**config.mk**
```make
export PLATFORM = ihp-sg13g2
export DESIGN_NAME = seq_scan_ctrl
export DESIGN_NICKNAME = d
export VERILOG_FILES = /design/src/rtl/seq_scan_ctrl.sv
export SDC_FILE = /design/constraint.sdc
export NUM_CORES = 1
export LEC_CHECK = 0
export ABC_AREA = 1
export ABC_CLOCK_PERIOD_IN_PS = 1000
export BUFFER_PORTS_ARGS = -buffer_cell sg13g2_buf_2
export CAP_MARGIN = 20
export CORE_ASPECT_RATIO = 1.25
export CORE_MARGIN = 24
export CORE_UTILIZATION = 50
export CTS_CLUSTER_DIAMETER = 150
export DETAILED_ROUTE_END_ITERATION = 8
export PLACE_DENSITY = 0.73
export SYNTH_ARGS = -nofsm -noshare
export SYNTH_HDL_FRONTEND = slang
export SYNTH_SLANG_ARGS = --single-unit
```
**constraint.sdc**
```tcl
create_clock -name i_clk -period 1 [get_ports i_clk]
set_input_delay 0.1 -clock i_clk [delete_from_list [all_inputs] [get_ports i_clk]]
set_output_delay 0.1 -clock i_clk [all_outputs]
set_load 0.02 [all_outputs]
```
**src/rtl/seq_scan_ctrl.sv**
```systemverilog
// seq_scan_ctrl: serial scanner that shifts W-bit words MSB-first through an
// overlapping Mealy detector for the bit patterns 101 and 110, and counts
// each pattern in a saturating counter.
//
// Ports:
//   i_clk      - clock; all state updates on the rising edge
//   i_reset    - synchronous active-high reset, overrides everything
//   i_data     - word to scan, MSB first
//   i_valid    - i_data is valid; captured when o_ready is high
//   o_ready    - block is idle and not being cleared this cycle
//   i_clear    - in IDLE: zero the counters and the detector state
//   o_hit      - registered per-bit code: 2'b10 = 101, 2'b11 = 110, 2'b00 = none
//   o_cnt101   - saturating count of 101 detections
//   o_cnt110   - saturating count of 110 detections
//   o_busy     - high while shifting or in the DONE cycle
//   o_done     - one-cycle pulse once a word has been fully scanned
module seq_scan_ctrl #(
    parameter int unsigned W     = 8,
    parameter int unsigned CNT_W = 8
) (
    input  logic             i_clk,
    input  logic             i_reset,
    input  logic [W-1:0]     i_data,
    input  logic             i_valid,
    output logic             o_ready,
    input  logic             i_clear,
    output logic [1:0]       o_hit,
    output logic [CNT_W-1:0] o_cnt101,
    output logic [CNT_W-1:0] o_cnt110,
    output logic             o_busy,
    output logic             o_done
);

    localparam int unsigned BitCntW = $clog2(W + 1);

    typedef enum logic [1:0] {
        StIdle,
        StShift,
        StDone
    } state_e;

    // DetD1: last bit 1 (no pending pattern prefix of 11/10)
    // DetD2: last two bits 11
    // DetD3: last two bits 10
    typedef enum logic [1:0] {
        DetD0,
        DetD1,
        DetD2,
        DetD3
    } det_e;

    state_e             state_q;
    det_e               det_q;
    det_e               det_d;
    logic [1:0]         code_d;
    logic [W-1:0]       shreg_q;
    logic [BitCntW-1:0] bitcnt_q;
    logic [1:0]         hit_q;
    logic [CNT_W-1:0]   cnt101_q;
    logic [CNT_W-1:0]   cnt110_q;
    logic               busy_q;
    logic               done_q;
    logic               scan_bit;

    assign scan_bit = shreg_q[W-1];

    // Detector next state and Mealy output for the bit currently at the MSB.
    always_comb begin
        det_d  = DetD0;
        code_d = 2'b00;
        unique case (det_q)
            DetD0: det_d = scan_bit ? DetD1 : DetD0;
            DetD1: det_d = scan_bit ? DetD2 : DetD3;
            DetD2: begin
                det_d  = scan_bit ? DetD2 : DetD3;
                code_d = scan_bit ? 2'b00 : 2'b11;
            end
            DetD3: begin
                det_d  = scan_bit ? DetD1 : DetD0;
                code_d = scan_bit ? 2'b10 : 2'b00;
            end
            default: begin
                det_d  = DetD0;
                code_d = 2'b00;
            end
        endcase
    end

    always_ff @(posedge i_clk) begin
        if (i_reset) begin
            state_q  <= StIdle;
            det_q    <= DetD0;
            shreg_q  <= '0;
            bitcnt_q <= '0;
            hit_q    <= 2'b00;
            cnt101_q <= '0;
            cnt110_q <= '0;
            busy_q   <= 1'b0;
            done_q   <= 1'b0;
        end else begin
            // o_hit and o_done are single-cycle unless re-asserted below.
            hit_q  <= 2'b00;
            done_q <= 1'b0;
            case (state_q)
                StIdle: begin
                    if (i_clear) begin
                        cnt101_q <= '0;
                        cnt110_q <= '0;
                        det_q    <= DetD0;
                    end else if (i_valid) begin
                        shreg_q  <= i_data;
                        bitcnt_q <= BitCntW'(W);
                        state_q  <= StShift;
                        busy_q   <= 1'b1;
                    end
                end
                StShift: begin
                    det_q    <= det_d;
                    hit_q    <= code_d;
                    shreg_q  <= {shreg_q[W-2:0], 1'b0};
                    bitcnt_q <= bitcnt_q - BitCntW'(1);
                    // Counters move on the same edge as o_hit so they are
                    // final by the time o_done is seen.
                    if (code_d == 2'b10 && cnt101_q != '1) begin
                        cnt101_q <= cnt101_q + CNT_W'(1);
                    end
                    if (code_d == 2'b11 && cnt110_q != '1) begin
                        cnt110_q <= cnt110_q + CNT_W'(1);
                    end
                    if (bitcnt_q == BitCntW'(1)) begin
                        state_q <= StDone;
                        done_q  <= 1'b1;
                    end
                end
                StDone: begin
                    state_q <= StIdle;
                    busy_q  <= 1'b0;
                end
                default: begin
                    state_q <= StIdle;
                    busy_q  <= 1'b0;
                end
            endcase
        end
    end

    assign o_ready  = (state_q == StIdle) && !i_clear;
    assign o_hit    = hit_q;
    assign o_cnt101 = cnt101_q;
    assign o_cnt110 = cnt110_q;
    assign o_busy   = busy_q;
    assign o_done   = done_q;

endmodule
```
* Yosys cells after proc, flatten, opt, wreduce, memory -nomap -nowiden *
Cells that the tools add are included.

cells by class
  add/subtract/negate cells = 3
  equality and inequality tests = 15
  multiplexer cells = 27
  bitwise logic cells = 1
  reduce and logical (&&, ||, !) cells = 16

operator list
  cell                                                                    number
  8-bit one-hot mux with 2 select lines                                   3
  8-bit 2-to-1 mux                                                        5
  8-bit by 1-bit adder with 8-bit output (second input constant)          2
  8-bit inequality test (second input constant)                           2
  2-bit one-hot mux with 2 select lines                                   4
  3-bit AND reduction                                                     5
  2-bit 2-to-1 mux                                                        6
  2-bit inequality test (second input constant)                           6
  2-bit equality test (second input constant)                             4
  4-bit 2-to-1 mux                                                        2
  4-bit one-hot mux with 2 select lines                                   1
  2-bit OR reduction                                                      3
  1-bit 2-to-1 mux                                                        5
  2-bit by 1-bit equality test with 1-bit output (second input constant)  2
  4-bit by 1-bit equality test with 1-bit output (second input constant)  1
  2-bit logical NOT                                                       2
  4-bit by 1-bit subtractor with 4-bit output (second input constant)     1
  1-bit logical AND                                                       3
  1-bit one-hot mux with 2 select lines                                   1
  2-bit AND reduction                                                     1
  2-bit nonzero test                                                      1
  1-bit logical NOT                                                       1
  1-bit NOT                                                               1

word-level totals
  flip-flop bits (word level) = 36
  input port bits = 12
  output and inout port bits = 21
  logic and storage cells = 71

* Depth between registers and ports, before layout *
  depth in word-level cells = 6
  mapped depth = 9
  depth with buffers taken out = 9

* Worst setup path before layout *
Ideal clock, no wire load.

  kind = reg2reg
  start = register cnt101_q[1], in the netlist o_cnt101[1]
  end = register cnt101_q[5], in the netlist o_cnt101[5]
  library setup time = 0.127 ns
  data arrival time = 1.084 ns
  data required time = 0.873 ns
  slack = -0.211 ns
  stages on the path, launching flop included = 9
  path buffers = 0
  clock period less this slack = 1.211 ns
  cells stage by stage = dfrbpq_1 > nand3_1 > nor3_2 > nand4_1 > nand2_2 > nand2_2 > nand2_2 > nand2_1 > a21oi_2

on the way
  word-level cells in the longest chain between the ends = 4
  elaborated cells between the ends (all ways) = 7
  classes of those cells = add/sub (1); eq/ne (2); mux (2); reduce/logical (2)

RTL lines
  what                                                                                            line  RTL
  start: declaration                                                                              59    logic [CNT_W-1:0] cnt101_q;
  start signal: assignment                                                                        125   cnt101_q <= cnt101_q + CNT_W'(1);
  parallel branches: the longest is 4 deep, another holds 8-bit by 1-bit adder with 8-bit output  n/a

Several ways; the timed one is not identified. The select of a mux whose other input is x is not followed.
A chain may end at the register's enable or synchronous reset.

* Worst setup path after layout *
  start = register cnt101_q[2], in the netlist o_cnt101[2]
  end = register cnt101_q[6], in the netlist o_cnt101[6]

The elaborated chain is that of the path after synthesis.

==> out/summary.txt <==
Post-route setup slack - -87.5 ps
CTS tree - built
Iter 0 DRT Violations - 134
Fin util - 72.4%
Post-synthesis cell type count - 23
Status - complete, but fails checks
Failing checks - negative setup slack
Post-route ant nets - 0
Seq/Total Area, Yosys - 50.8%
Dpl ws - -99.1 ps
Mapped Avg Cell Area - 14.8 sq um
Global-route wire length before repair - 11.5 mm
Inst Count DP - 350
Yosys top cell by area - dfrbpq_1
GRT Util Overall - 5.79%
Die Ht - 141 microns
Gp weighted congestion - 0.490
Detailed Place HPWL - 5.40 mm
Final hold vios - 0
Max-Cap Viols - 0
Critical Path Sink Type - flop
Synth top area cells - dfrbpq_1, nand3_1, nor2_1
Max Fanout on Critical Path - 5
Synthesis-stage register bit count - 36
Floorplan core area - 6470 sq um
Hold slack - 39.7 ps
Cell area after layout - 4680 sq um
DIE WIDTH - 123 microns
Clock Skews - 6.01 ps
Cells after synthesis - 235
Critical path required time - 1100 ps
Setup-failing EPs final - 16
RSZ-0062 raised after global routing - yes
Cts bufs inserted - 9
Io pins - 33
Compound-cell area share of the yosys netlist - 11.9%
Root Buffer - buf_4
CTS clk-pin slew, worst paths - 40 ps
Area Growth Syn to Fin - 34.9%
YS warnings - 1
Drt first pass iters - 4
Num rows - 23
Post-DP Area - 4390 sq um
DRC errors left - 0
Startpoint Class - flop
Initial antenna violation count - 0
Total routed wirelength - 7.04 mm
Vias per std cell - 5.26
Htree depth - 3
Worst slew pin tran - 248 ps
Max-fanout violation count - 0
Skew-Pair Late Insertion Delay - 220 ps
CTS max path bufs - 2
Tot Pwr - 3.14 mW
Vias in the first global route - 1926
Grt ovf - 0
Leakage power - 131 nW
Share of cells above drive strength 1 - 24.9%
Layout Cells excl Fill - 370
Max-slew headroom - 90.1%
P per Cell Area - 671 nW/um^2
VDD IR max - 6.67 mV
Antenna diodes - 0
Largest net degree at the start of global routing - 9
Fin nets - 377
Top_reg_cell synth - dfrbpq_1
Initial Util - 53.7%
Setup TNS - -1000 ps
Xor and xnor area share after synthesis - 0.418%
Vias post-DR - 1947
Main combinational cell family by area after synthesis - simple AND/OR/NAND/NOR gates
Count leader, synth - dfrbpq_1
Synth cell count leaders - dfrbpq_1, nor2_1, nand2_1, nand3_1, inv_1
Min Tclk post-route - 1090 ps
Port bufs - 32
Die ar. - 17300 sq um
Worst EP arrival - 1190 ps
Mux contribution to synthesized area - 0%
F_max - 920 MHz
CTS Sinks - 36
Synth top area share - 50.8%
Simple-gate share of the synthesized area - 31.0%
Final period util - 109%
Filler cell count in the final layout - 331
Post-Syn Area - 3470 sq um
WS Path Type - reg2reg
Drt wl/cell - 19.0 microns
Final Max Slew Viols - 0
HP Class - in2reg
# Taps - 0
-- cell usage in the layout (no fill, tap or decap), drive strengths merged --
master | Yosys | routed
nor4 | 3 | 3
a22oi | 5 | 5
nand2b | 4 | 4
nor2b | 2 | 2
nand3b | 1 | 1
tiehi | 1 | 36
inv | 26 | 30
nor2 | 36 | 36
nor3 | 17 | 17
buf | 6 | 102
xor2 | 1 | 1
nand2 | 32 | 32
a21oi | 24 | 24
nand3 | 26 | 26
nand4 | 2 | 2
dfrbpq | 36 | 36
and2 | 1 | 1
o21ai | 12 | 12
-- final cells by class --
class / instances / area (sq um) / area share [%]
flip-flops and latches: 36 / 1780 / 38.0
multi-input cells: 166 / 1560 / 33.4
repair buffers: 90 / 751 / 16.0
tie cells: 36 / 261 / 5.58
inverters: 26 / 154 / 3.29
clock buffers: 12 / 152 / 3.26
clock inverters: 4 / 21.8 / 0.465
-- registers in the layout, summed over array words and instances, names as in the netlist --
name / cells
o_cnt101: 8
o_cnt110: 8
shreg_q: 8
bitcnt_q: 4
det_q: 2
o_hit: 2
state_q: 2
o_busy: 1
o_done: 1
-- power by group --
group | switching [mW] | internal, mW
clock network | 0.358 | 0.375
registers | 0.0281 | 2.03
logic | 0.214 | 0.134
-- worst paths after layout --
path / startpoint / endpoint / slack [ps] / cells after the start
worst max-delay path: o_cnt101[2]$_SDFFE_PP0P_ / o_cnt101[6]$_SDFFE_PP0P_ / -90 / 7
worst min-delay path: i_reset / state_q[0]$_SDFFE_PP0P_ / 40 / 2
worst max register to register: o_cnt101[2]$_SDFFE_PP0P_ / o_cnt101[6]$_SDFFE_PP0P_ / -90 / 7
worst min register to register: o_busy$_SDFFE_PP0P_ / o_busy$_SDFFE_PP0P_ / 300 / 2
-- cell families (layout without fill, tap and decap cells) --
kind of cell | count (synthesis) | after routing
AOI/OAI and AO/OA | 41 | 41
buffers and inverters | 32 | 132
other | 1 | 36
DFF | 36 | 36
xor gates and xnor gates | 1 | 1
and+or+nand+nor | 124 | 124
-- critical path, stage by stage, from the launching register on --
cell and delay (ps):
dfrbpq_2 200, nand3_1 130, buf_2 140, nor4_2 120, nor2_1 60, nor3_1 110, nand3_1 120, a21oi_2 90
-- metal layers --
metal	GRT usage (%)	wire [microns]	part of all wire, %
Metal5	0	0	0
Metal4	0.108	320	4.5
Metal3	8.80	2940	42
Metal2	15.1	3780	54
-- timing repair --
item / CTS / global route
pin swaps: 9 / 4
hold buffers: 0 / 0
resized for setup: 7 / 14
endpoints found under the setup margin: 18 / 30
setup buffers: 3 / 1
No activity file was read; power rests on OpenSTA's default activity.
